$ cat src/rtl/colour_mode_ctrl.sv
// colour_mode_ctrl: button-driven mode sequencer for the colour_change datapath.
// Buttons are synchronised and debounced, then turned into press pulses.
// Presses and auto-cycle events compute a target mode. That target is held
// pending and committed to o_mode only on a vsync rising edge, so a frame is
// never split between two modes.
module colour_mode_ctrl #(
  parameter int unsigned DEB_CYCLES  = 50000,
  parameter int unsigned DEB_W       = 16,
  parameter int unsigned NUM_MODES   = 4,
  parameter int unsigned MODE_W      = 2,
  parameter int unsigned AUTO_FRAMES = 60
) (
  input  logic              clk,
  input  logic              rst,
  input  logic [3:0]        btn,
  input  logic              i_vid_vsync,
  output logic [MODE_W-1:0] o_mode,
  output logic              o_mode_upd,
  output logic              o_pending,
  output logic              o_auto
);

  localparam int unsigned FC_W = (AUTO_FRAMES > 1) ? $clog2(AUTO_FRAMES) : 1;

  localparam logic [DEB_W-1:0]  DEB_LAST  = DEB_W'(DEB_CYCLES - 1);
  localparam logic [MODE_W-1:0] MODE_LAST = MODE_W'(NUM_MODES - 1);
  localparam logic [FC_W-1:0]   FC_LAST   = FC_W'(AUTO_FRAMES - 1);

  typedef enum logic {
    ST_IDLE,
    ST_PENDING
  } state_t;

  // Button synchroniser and debounce state
  logic [3:0]       sync1_q, sync2_q;
  logic [3:0]       deb_q, deb_d;
  logic [DEB_W-1:0] cnt_q [4];
  logic [DEB_W-1:0] cnt_d [4];
  logic [3:0]       press_q;

  // Frame timing and auto-cycle state
  logic             vsync_q;
  logic             vs_edge;
  logic             auto_q;
  logic [FC_W-1:0]  fc_q;

  // Mode sequencing state
  state_t           state_q;
  logic [MODE_W-1:0] mode_q;
  logic [MODE_W-1:0] pend_q;
  logic             upd_q;

  // Event decode
  logic              manual;
  logic              auto_next;
  logic              ev_any;
  logic [MODE_W-1:0] base;
  logic [MODE_W-1:0] target;
  logic [MODE_W-1:0] commit_val;

  // Two-flop synchroniser for the asynchronous buttons
  always_ff @(posedge clk or posedge rst) begin
    if (rst) begin
      sync1_q <= '0;
      sync2_q <= '0;
    end else begin
      sync1_q <= btn;
      sync2_q <= sync1_q;
    end
  end

  // Per-button debounce: accept a new level after DEB_CYCLES stable samples
  always_comb begin
    deb_d = deb_q;
    for (int unsigned i = 0; i < 4; i++) begin
      cnt_d[i] = '0;
      if (sync2_q[i] != deb_q[i]) begin
        if (cnt_q[i] == DEB_LAST) begin
          deb_d[i] = sync2_q[i];
        end else begin
          cnt_d[i] = cnt_q[i] + DEB_W'(1);
        end
      end
    end
  end

  // Debounce registers and the registered press pulse on each debounced rise
  always_ff @(posedge clk or posedge rst) begin
    if (rst) begin
      deb_q   <= '0;
      press_q <= '0;
      for (int unsigned i = 0; i < 4; i++) begin
        cnt_q[i] <= '0;
      end
    end else begin
      deb_q   <= deb_d;
      press_q <= deb_d & ~deb_q;
      for (int unsigned i = 0; i < 4; i++) begin
        cnt_q[i] <= cnt_d[i];
      end
    end
  end

  // vsync history for rising-edge detection
  always_ff @(posedge clk or posedge rst) begin
    if (rst) begin
      vsync_q <= 1'b0;
    end else begin
      vsync_q <= i_vid_vsync;
    end
  end

  assign vs_edge = i_vid_vsync & ~vsync_q;

  // Event priority and target mode; base follows the queued value when one exists
  always_comb begin
    manual     = |press_q[2:0];
    auto_next  = auto_q & vs_edge & (fc_q == FC_LAST) & ~manual;
    ev_any     = manual | auto_next;
    base       = (state_q == ST_PENDING) ? pend_q : mode_q;
    if (press_q[2]) begin
      target = '0;
    end else if (press_q[0] | auto_next) begin
      target = (base == MODE_LAST) ? '0 : base + MODE_W'(1);
    end else begin
      target = (base == '0) ? MODE_LAST : base - MODE_W'(1);
    end
    commit_val = ev_any ? target : pend_q;
  end

  // Auto-cycle enable and frame counter
  always_ff @(posedge clk or posedge rst) begin
    if (rst) begin
      auto_q <= 1'b0;
      fc_q   <= '0;
    end else begin
      if (press_q[3]) begin
        auto_q <= ~auto_q;
      end
      if (press_q[3] | manual) begin
        fc_q <= '0;
      end else if (auto_q & vs_edge) begin
        fc_q <= (fc_q == FC_LAST) ? '0 : fc_q + FC_W'(1);
      end
    end
  end

  // Mode FSM: queue changes in IDLE, commit the queued value on a vsync edge.
  // In IDLE a same-cycle vsync edge is ignored, so the change waits one frame.
  always_ff @(posedge clk or posedge rst) begin
    if (rst) begin
      state_q <= ST_IDLE;
      mode_q  <= '0;
      pend_q  <= '0;
      upd_q   <= 1'b0;
    end else begin
      upd_q <= 1'b0;
      unique case (state_q)
        ST_IDLE: begin
          if (ev_any) begin
            pend_q <= target;
            if (target != mode_q) begin
              state_q <= ST_PENDING;
            end
          end
        end
        ST_PENDING: begin
          pend_q <= commit_val;
          if (vs_edge) begin
            state_q <= ST_IDLE;
            if (commit_val != mode_q) begin
              mode_q <= commit_val;
              upd_q  <= 1'b1;
            end
          end
        end
        default: begin
          state_q <= ST_IDLE;
        end
      endcase
    end
  end

  assign o_mode     = mode_q;
  assign o_mode_upd = upd_q;
  assign o_pending  = (state_q == ST_PENDING);
  assign o_auto     = auto_q;

endmodule
$ cat config.mk
export PLATFORM = asap7
export DESIGN_NAME = colour_mode_ctrl
export DESIGN_NICKNAME = d
export VERILOG_FILES = /design/src/rtl/colour_mode_ctrl.sv
export SDC_FILE = /design/constraint.sdc
export NUM_CORES = 1
export LEC_CHECK = 0
export BUFFER_PORTS_ARGS = -buffer_cell BUFx2_ASAP7_75t_R
export CORE_ASPECT_RATIO = 1.2
export CORE_MARGIN = 1.5
export CORE_UTILIZATION = 42
export CORNER = TC
export CTS_CLUSTER_DIAMETER = 25
export DETAILED_ROUTE_END_ITERATION = 10
export PLACE_DENSITY = 0.56
export RECOVER_POWER = 25
export SKIP_CTS_REPAIR_TIMING = 1
export SLEW_MARGIN = 15
export SYNTH_ARGS = -nofsm -noshare
export SYNTH_HDL_FRONTEND = slang
export SYNTH_SLANG_ARGS = --single-unit
$ cat constraint.sdc
# times in ps, capacitances in fF
create_clock -name clk -period 374 [get_ports clk]
set_clock_uncertainty 5 [all_clocks]
set_input_delay 37.4 -clock clk [delete_from_list [all_inputs] [get_ports clk]]
set_output_delay 37.4 -clock clk [all_outputs]
set_load 3 [all_outputs]
==> summary.md, run 1 <==
| Metric | Value |
|---|---|
| Worst-Margin Slew | 445 ps |
| Drt total wl | 964 um |
| Synth area leader | DFFASRHQNx1 |
| Crit-path cells | OR5x1 > OR5x1 > OR4x1 > OR3x1 > XOR2x2 > AND2x2 |
| M2 Routed Length | 410 um |
| Final TNS setup | 0 ps |
| Crit path capture | cnt_q[15]$_DFF_PP0_ |
| Netlist cell types | 22 |
| WL per Instance | 1.47 um |
| Slew margin rel. | -39.1% |
| Syn_area_per_cell | 0.156 um^2 |
| Max Buffers Root-to-Sink | 2 |
| Worst-path maximum fanout | 4 |
| Reg clk slew, reported paths | 26 ps |
| Synth area leaders | DFFASRHQNx1 (55%), AND3x1 (7.7%), NAND2x1 (6.6%), XOR2x2 (4.2%), OR3x1 (4.2%) |
| Routability cong. | 0.509 |
| Critical path type | register to register |
| Site row count | 49 |
| Pin count of the biggest net entering global routing | 53 |
| Via density | 6.05 |
| Leakage | 51.2 nW |
| Via count | 3972 |
| Most frequent cells after synthesis | DFFASRHQNx1 (94), AND3x1 (57), NAND2x1 (49) |
| Worst-Skew Late Latency | 66 ps |
| Slowest CP cell | DFFASRHQNx1 |
| Final critical-path share of the clock period | 95.6% |
| H-tree levels | 3 |
| Synthesis Warnings | 1 |
| Synthesized cell area | 64.6 um^2 |
| Top-area cell type share of the netlist area | 55.2% |
| GRT Overall Usage | 5.09% |
| Number of global-route vias before repair | 3729 |
| Sequential share of the synthesized area | 55.2% |
| Initial Utilization | 43.3% |
| Slew Viols, Final | 53 |
| Yosys reg bits | 94 |
| Detailed Route Iter0 Violations | 68 |
| Crit end category | register |
| Aggregate global routing overflow | 0 |
| Placed wire-length estimate | 679 um |
| Core Box Area | 149 um^2 |
| Min cycle time layout | 358 ps |
| Crit start category | register |
| Crit path from | cnt_q[4]$_DFF_PP0_ |
| N_diodes | 0 |
| Final net count | 560 |
| CTS buffer count | 9 |
| Ports | 12 |
| Fillers | 798 |
| Status | complete, but fails checks |
| Share of cells above drive strength 1 | 24.7% |
| Finish-stage setup viols | 0 |
| Die Wd | 14.3 um |
| Worst path most repeated cell | OR5x1 |
| Fmax | 2.80 GHz |
| Worst r2r dst | cnt_q[15]$_DFF_PP0_ |
| RSZ-0062 raised after global routing | false |
| Worst-case reg-to-reg path depth | 6 |
| R2R Setup Slk | 16 ps |
| Max cap viols | 1 |
| Async S/R FF share, synth | 100% |
| Highest Signal Layer | M5 |
| Min-Delay Path Class | input pin to register |
| PD cells | 5200 nW/um^2 |
| CTS tree | done |
| DR WL M4 | 34 um |
| Area post-placement | 73.1 um^2 |
| First-pass GRT wire length | 1630 um |
| Port buffer count | 11 |
| Area Growth Syn to Fin | 17.8% |
| Max VDD drop | 2.62 mV |
| Hold Fails Final Rpt | 0 |
| Reg2reg start | cnt_q[4]$_DFF_PP0_ |
| Die area | 237 um^2 |
| Post-route DRC violation count | 0 |
| Post-route design area | 76.1 um^2 |
| Hold Crit Depth | 4 |
| Root Driver | BUFx4 |
| Most common cell in the netlist | DFFASRHQNx1 |
| CP required | 416 ps |
| Ys flop type | DFFASRHQNx1 |
| Overall die height | 16.6 um |
| Antenna Nets Post-Route | 0 |
| Slowest stage delay, CP | 71 ps |
| Violated checks | capacitance limit, slew limit |
| WL M3 | 496 um |
| DR pass1 iterations | 4 |
| Critical Path AT | 400 ps |
| Synth Instances | 415 |
| Clock sinks | 94 |
==> kinds of logic after synthesis <==
group | share of synthesized area (%)
simple gates | 32.0
flops | 55.2
other cells | 0.0677
xor+xnor | 5.21
compound gates | 4.33
buf+inv | 3.25
==> where the power goes <==
group	total [mW]	internal, mW	switching [mW]
Clock	0.180	0.0860	0.0944
Combinational	0.0352	0.0130	0.0222
Sequential	0.180	0.177	0.00319
Total	0.396	0.276	0.120
==> per-stage QoR <==
step | utilization, % | worst slack [ps] | power (mW) | std cells | hold WS [ps]
global route | 50.9 | 8.65 | 0.413 | 656 | 10.7
detailed placement | 48.9 | 23.7 | 0.218 | 624 | 38.2
finish | 50.9 | 16.4 | 0.396 | 656 | 15.8
floorplan | - | 17.7 | 0.211 | 508 | 22.0
global placement | 48.9 | 27.2 | 0.218 | 624 | 37.9
CTS | 50.2 | 16.4 | 0.399 | 640 | -37.8
==> metal layers <==
metal | GRT usage (%) | vias up
M2 | 11.3 | 2308
M4 | 1.29 | 17
M5 | 2.08 | 0
M7 | 0 | -
M3 | 10.2 | 77
M6 | 0 | 0
M1 | - | 1570
==> registers in the layout, indices dropped and copies added (netlist names) <==
signal and cells:
o_auto 1, fc_q 6, pend_q 2, cnt_q 64
o_mode_upd 1, vsync_q 1, o_pending 1, sync1_q 4
deb_q 4, sync2_q 4, o_mode 2, press_q 4
==> worst min path at each step <==
stage / from / endpoint
5_1_grt: btn[2] / sync1_q[2]$_DFF_PP0_
6_report: btn[2] / sync1_q[2]$_DFF_PP0_
3_3_place_gp: btn[3] / sync1_q[3]$_DFF_PP0_
3_5_place_dp: btn[3] / sync1_q[3]$_DFF_PP0_
2_1_floorplan: btn[0] / sync1_q[0]$_DFF_PP0_
4_1_cts: btn[2] / sync1_q[2]$_DFF_PP0_
==> critical path, delay by kind of cell, from the launching register on <==
| family | cells | cell delay, ps |
|---|---|---|
| simple gates | 5 | 229 |
| flops | 1 | 71 |
| xor+xnor | 1 | 35 |
==> area by class of cell <==
type	count	area (um^2)	share of cell area, %
clock buffer	14	1.72	2.26
clock inverter	2	0.146	0.192
inverter	43	1.88	2.47
multi-input combinational	274	26.8	35.3
sequential	94	35.6	46.8
tap	98	2.86	3.76
tie	94	4.11	5.41
timing repair buffer	37	2.90	3.81
==> placed cells by master, fill, tap and decap left out, types with 7 or more instances in the layout <==
cell type,n
AND3x1,57
OA21x2,8
OR5x1,9
INVx1,43
AND2x2,27
OR4x1,7
OR2x2,26
BUFx2,28
XOR2x2,17
BUFx3,9
BUFx4,9
NAND2x1,49
OAI21x1,11
AND4x1,10
DFFASRHQNx1,94
TIEHIx1,94
OR3x1,31
Note: power is estimated with default switching activity, not from simulation.
==> inputs of run 2 (changes only) <==
Settings changed: CELL_PAD_IN_SITES_DETAIL_PLACEMENT from default to 2, CELL_PAD_IN_SITES_GLOBAL_PLACEMENT from default to 2, PLACE_DENSITY 0.56 to 0.74.
==> summary.md, run 2 (synthesis gave the netlist of run 1 again) <==
| Metric | Value |
|---|---|
| Status | complete, but fails checks |
| Violated checks | slew limit |
| Number of global-route vias before repair | 4077 (+9.3%) |
| Biggest regs | cnt_q x64, fc_q x6 |
| PD cells | 5120 nW/um^2 (-1.6%) |
| N_diodes | 0 (unchanged) |
| WL M3 | 655 um (+32%) |
| Worst-path maximum fanout | 5 (+1) |
| H-tree levels | 3 (unchanged) |
| Min-Delay Path Class | input pin to register |
| Finish-stage setup viols | 0 (unchanged) |
| WL per Instance | 1.75 um (+19%) |
| Die Wd | 14.3 um (unchanged) |
| First-pass GRT wire length | 1870 um (+15%) |
| Max cap viols | 0 (-1) |
| Fmax | 2.79 GHz (-0.18%) |
| CP top delay family | simple AND/OR/NAND/NOR gates |
| Worst slack, placed | 23.4 ps (-0.305 ps) |
| Final critical-path share of the clock period | 95.8% (+0.18 points) |
| Post-route DRC violation count | 0 (unchanged) |
| Pin count of the biggest net entering global routing | 49 (-7.5%) |
| Ports | 12 (unchanged) |
| Crit end category | register |
| Setup ws final | 15.7 ps (-0.657 ps) |
| Max VDD drop | 2.56 mV (-2.0%) |
| Worst-Margin Slew | 423 ps (-22.6 ps) |
| Routability cong. | 0.509 (-0.14%) |
| Detailed Route Iter0 Violations | 75 (+10%) |
| Commonest non-fill, non-tap cells in the layout | DFFASRHQNx1 (94), TIEHIx1 (94), AND3x1 (57) |
| Drt total wl | 1150 um (+19%) |
| Share of cells above drive strength 1 | 24.7% (unchanged) |
| Crit start category | register |
| RSZ-0062 raised after global routing | false |
| Critical Path AT | 401 ps (+2 ps) |
| Seq pwr share | 46.4% (+0.9 points) |
| Final net count | 561 (+0.18%) |
| Root Driver | BUFx4 |
| Slew Viols, Final | 49 (-7.5%) |
| Final TNS setup | 0 ps (unchanged) |
| Internal Power | 0.268 mW (-3.0%) |
| Clock sinks | 94 (unchanged) |
| Hold Fails Final Rpt | 0 (unchanged) |
| Port buffer count | 11 (unchanged) |
| Slowest CP cell | DFFASRHQNx1 |
| Placed wire-length estimate | 832 um (+22%) |
| Hold Slack | 17.1 ps (+1.27 ps) |
| Die area | 237 um^2 (unchanged) |
| Leakage | 51.2 nW (about the same) |
| Critical path type | register to register |
| Initial Utilization | 43.3% (unchanged) |
| Area Growth Syn to Fin | 17.7% (about the same) |
| Largest Register | cnt_q |
| CTS buffer count | 9 (unchanged) |
| Crit path buf inv count | 0 (unchanged) |
| GRT Overall Usage | 5.84% (+0.75 points) |
| Net switching power | 0.121 mW (+1.4%) |
| Min cycle time layout | 358 ps (+0.657 ps) |
| M2 Routed Length | 436 um (+6.3%) |
| Via count | 4024 (+1.3%) |
| Power, Total | 0.389 mW (-1.7%) |
| Core Box Area | 149 um^2 (unchanged) |
| CP required | 417 ps (about the same) |
| Via density | 6.13 (+1.3%) |
| Comb power frac | 9.2% (+0.3 points) |
| Finished Layout Cells | 656 (unchanged) |
| Max reg flops | 64 (unchanged) |
| Clk network pwr share | 44.4% (-1.2 points) |
| Worst-Skew Late Latency | 65 ps (about the same) |
| DR WL M4 | 34 um (unchanged) |
| Max Buffers Root-to-Sink | 2 (unchanged) |
| Switch share | 31.2% (+0.96 points) |
| DR pass1 iterations | 3 (-1) |
| CTS tree | done |
| Slew margin rel. | -32.1% (+7.1 points) |
| Overall die height | 16.6 um (unchanged) |
| Antenna Nets Post-Route | 0 (unchanged) |
| Site row count | 49 (unchanged) |
| Reg clk slew, reported paths | 27 ps (about the same) |
| Aggregate global routing overflow | 0 (unchanged) |
| Slowest stage delay, CP | 72 ps (+2 ps) |
| Crit-path cells | OR5x1 > OR5x1 > OR3x1 > OR3x1 > XOR2x2 > AND2x2 |
| Placed insts | 625 (+0.16%) |
## run 2: per-stage QoR
stage | instance area [um^2] | util, %
CTS | 74.9 | 50.1
global placement | 73.1 | 49.0
global route | 76.0 | 50.9
detailed placement | 73.1 | 49.0
finish | 76.0 | 50.9
floorplan | 68.7 | -
## run 2: final cells by class
class	count	area, um^2
clock buffers	13	1.55
multi-input cells	274	26.8
inverters	43	1.88
flip-flops and latches	94	35.6
tie cells	94	4.11
fillers	996	73.3
repair buffers	38	2.99
clock inverters	2	0.175
well taps	98	2.86
## run 2: power groups by stage
stage / registers, mW / clock network (mW) / logic [mW]
after floorplan: 0.187 / 0 / 0.0237
after global placement: 0.186 / 0 / 0.0322
after detailed placement: 0.186 / 0 / 0.0324
after CTS: 0.181 / 0.177 / 0.0326
after global routing: 0.181 / 0.184 / 0.0381
final: 0.180 / 0.173 / 0.0358
## run 2: worst reg2reg max path, stage delays in order, from the launching register on
cell	delay (ps)
DFFASRHQNx1	72
OR5x1	64
OR5x1	63
OR3x1	44
OR3x1	39
XOR2x2	36
AND2x2	19
## run 2: metal layers
layer | track usage (%) | up-vias | share of wire [%]
M1 | - | 1571 | -
M2 | 11.9 | 2355 | 38
M3 | 13.2 | 79 | 57
M4 | 1.34 | 19 | 3.0
M5 | 1.67 | 0 | 1.7
M6 | 0 | 0 | 0
M7 | 0 | - | 0
## run 2: final timing paths
check,cells past startpoint,startpoint,end,slack (ps)
max in group asynchronous,4,rst,cnt_q[10]$_DFF_PP0_,118
worst max-delay path,6,cnt_q[50]$_DFF_PP0_,cnt_q[63]$_DFF_PP0_,16
worst min register to register,1,sync1_q[1]$_DFF_PP0_,sync2_q[1]$_DFF_PP0_,39
worst max register to register,6,cnt_q[50]$_DFF_PP0_,cnt_q[63]$_DFF_PP0_,16
min in group asynchronous,3,rst,sync1_q[0]$_DFF_PP0_,89
worst min-delay path,4,btn[0],sync1_q[0]$_DFF_PP0_,17
==> inputs of run 3 (changes only) <==
Settings changed: PLACE_DENSITY 0.74 to default, PLACE_DENSITY_LB_ADDON from default to 0.1.
==> summary.md, run 3 (synthesis gave the netlist of run 1 again) <==
| Metric | Value |
|---|---|
| Slew Viols, Final | 0 (-100%) |
| Status | finished clean |
| Fmax | 2.80 GHz (+0.14%) |
| Biggest regs | cnt_q x64, fc_q x6 |
| Placed wire-length estimate | 856 um (+2.9%) |
| Crit start category | register |
| Crit end category | register |
| Die area | 237 um^2 (unchanged) |
| Worst-Skew Late Latency | 66 ps (about the same) |
| Crit path buf inv count | 0 (unchanged) |
| Slowest CP cell | DFFASRHQNx1 |
| Via density | 6.27 (+2.1%) |
| Fillers | 988 (-0.80%) |
| DR pass1 iterations | 3 (unchanged) |
| Post-route DRC violation count | 0 (unchanged) |
| Pin count of the biggest net entering global routing | 59 (+20%) |
| Reg clk slew, reported paths | 29 ps (+2 ps) |
| Critical Path AT | 402 ps (about the same) |
| First-pass GRT wire length | 1920 um (+2.7%) |
| Min cycle time layout | 358 ps (-0.503 ps) |
| WL per Instance | 1.78 um (+2.0%) |
| Worst path depth | 6 (unchanged) |
| Max VDD drop | 3.16 mV (+23%) |
| Share of cells above drive strength 1 | 24.6% (-0.14 points) |
| CTS buffer count | 9 (unchanged) |
| Min-Delay Path Class | input pin to register |
| Commonest non-fill, non-tap cells in the layout | DFFASRHQNx1 (94), TIEHIx1 (94), AND3x1 (57) |
| Slowest stage delay, CP | 72 ps (about the same) |
| H-tree levels | 3 (unchanged) |
| Hold Fails Final Rpt | 0 (unchanged) |
| Hold Slack | 14.0 ps (-3.12 ps) |
| Worst-case reg-to-reg path depth | 6 (unchanged) |
| Core Box Area | 149 um^2 (unchanged) |
| Number of global-route vias before repair | 4103 (+0.64%) |
| RSZ-0062 raised after global routing | false |
| Max cap viols | 0 (unchanged) |
| Largest Register | cnt_q |
| Initial Utilization | 43.3% (unchanged) |
| Routability cong. | 0.511 (+0.57%) |
| Site row count | 49 (unchanged) |
| CP top delay family | simple AND/OR/NAND/NOR gates |
| Worst-path maximum fanout | 5 (unchanged) |
| Final critical-path share of the clock period | 95.7% (-0.13 points) |
| Ports | 12 (unchanged) |
| Antenna Nets Post-Route | 0 (unchanged) |
| Overall die height | 16.6 um (unchanged) |
| Max reg flops | 64 (unchanged) |
| Root Driver | BUFx4 |
| R2R Setup Slk | 16 ps (about the same) |
| Clock sinks | 94 (unchanged) |
| Crit-path cells | OR5x1 > OR5x1 > OR3x1 > OR3x1 > XOR2x2 > AND2x2 |
| Max Buffers Root-to-Sink | 2 (unchanged) |
| Drt total wl | 1170 um (+1.8%) |
| Aggregate global routing overflow | 0 (unchanged) |
| Port buffer count | 11 (unchanged) |
| Final net count | 559 (-0.36%) |
| Via count | 4104 (+2.0%) |
| Final TNS setup | 0 ps (unchanged) |
| Leakage | 50.9 nW (-0.65%) |
| Finish-stage setup viols | 0 (unchanged) |
| WL M3 | 659 um (+0.61%) |
| Worst-Margin Slew | 312 ps (-111 ps) |
| Hold Crit Depth | 4 (unchanged) |
| Slew margin rel. | 2.54% (+35 points) |
| N_diodes | 0 (unchanged) |
| Detailed Route Iter0 Violations | 94 (+25%) |
| DR WL M4 | 37 um (+8.8%) |
| M2 Routed Length | 444 um (+1.8%) |
| Critical path type | register to register |
| PD cells | 5190 nW/um^2 (+1.3%) |
| Area Growth Syn to Fin | 17.4% |
| CTS tree | done |
| GRT Overall Usage | 6.07% (+0.23 points) |
| CP required | 418 ps (about the same) |
| Die Wd | 14.3 um (unchanged) |
## run 3: cell types whose count changed in the layout (fill, tap and decap cells not counted), sizes merged
cell,before,now
INV,45,47
BUF,51,48
## run 3: routing by layer
layer	up-vias	share of wire, %	track usage [%]
M4	19	3.2	1.31
M7	-	0	0
M5	0	2.1	2.06
M3	83	56	13.5
M6	0	0	0
M2	2434	38	12.3
M1	1568	-	-
## run 3: layout make-up
type,count,area (um^2),share of cell area (%)
repair buffers,36,2.74,3.61
tie cells,94,4.11,5.42
well taps,98,2.86,3.77
clock buffers,12,1.47,1.94
multi-input cells,274,26.8,35.4
clock inverters,4,0.335,0.442
inverters,43,1.88,2.48
flip-flops and latches,94,35.6,47.0
## run 3: worst reg2reg max path, stage delays in order (launching register included)
cell and delay [ps]:
DFFASRHQNx1 72, OR5x1 66, OR5x1 63, OR3x1 44, OR3x1 38, XOR2x2 35
AND2x2 19
## run 3: final timing paths
path	start	endpoint
worst max-delay path	cnt_q[52]$_DFF_PP0_	cnt_q[63]$_DFF_PP0_
worst min-delay path	btn[0]	sync1_q[0]$_DFF_PP0_
worst max register to register	cnt_q[52]$_DFF_PP0_	cnt_q[63]$_DFF_PP0_
worst min register to register	sync1_q[2]$_DFF_PP0_	sync2_q[2]$_DFF_PP0_
max in group asynchronous	rst	cnt_q[52]$_DFF_PP0_
min in group asynchronous	rst	sync2_q[0]$_DFF_PP0_
## run 3: metrics by stage
step                      setup WS, ps  instances  area, um^2  utilization (%)  total power [mW]
after floorplan                   17.7        508        68.7                -             0.211
after global placement            28.0        623        73.0             48.9             0.218
after detailed placement          21.8        623        73.0             48.9             0.219
after CTS                         16.8        639        74.8             50.1             0.395
after global routing              4.84        655        75.8             50.8             0.408
final                             16.3        655        75.8             50.8             0.393
## run 3: report_power, final
| group | leakage, nW | internal [mW] | switching, mW |
|---|---|---|---|
| registers | 13.8 | 0.177 | 0.00363 |
| clock network | 2.24 | 0.0773 | 0.101 |
| logic | 34.8 | 0.0124 | 0.0224 |
| total | 50.9 | 0.267 | 0.127 |
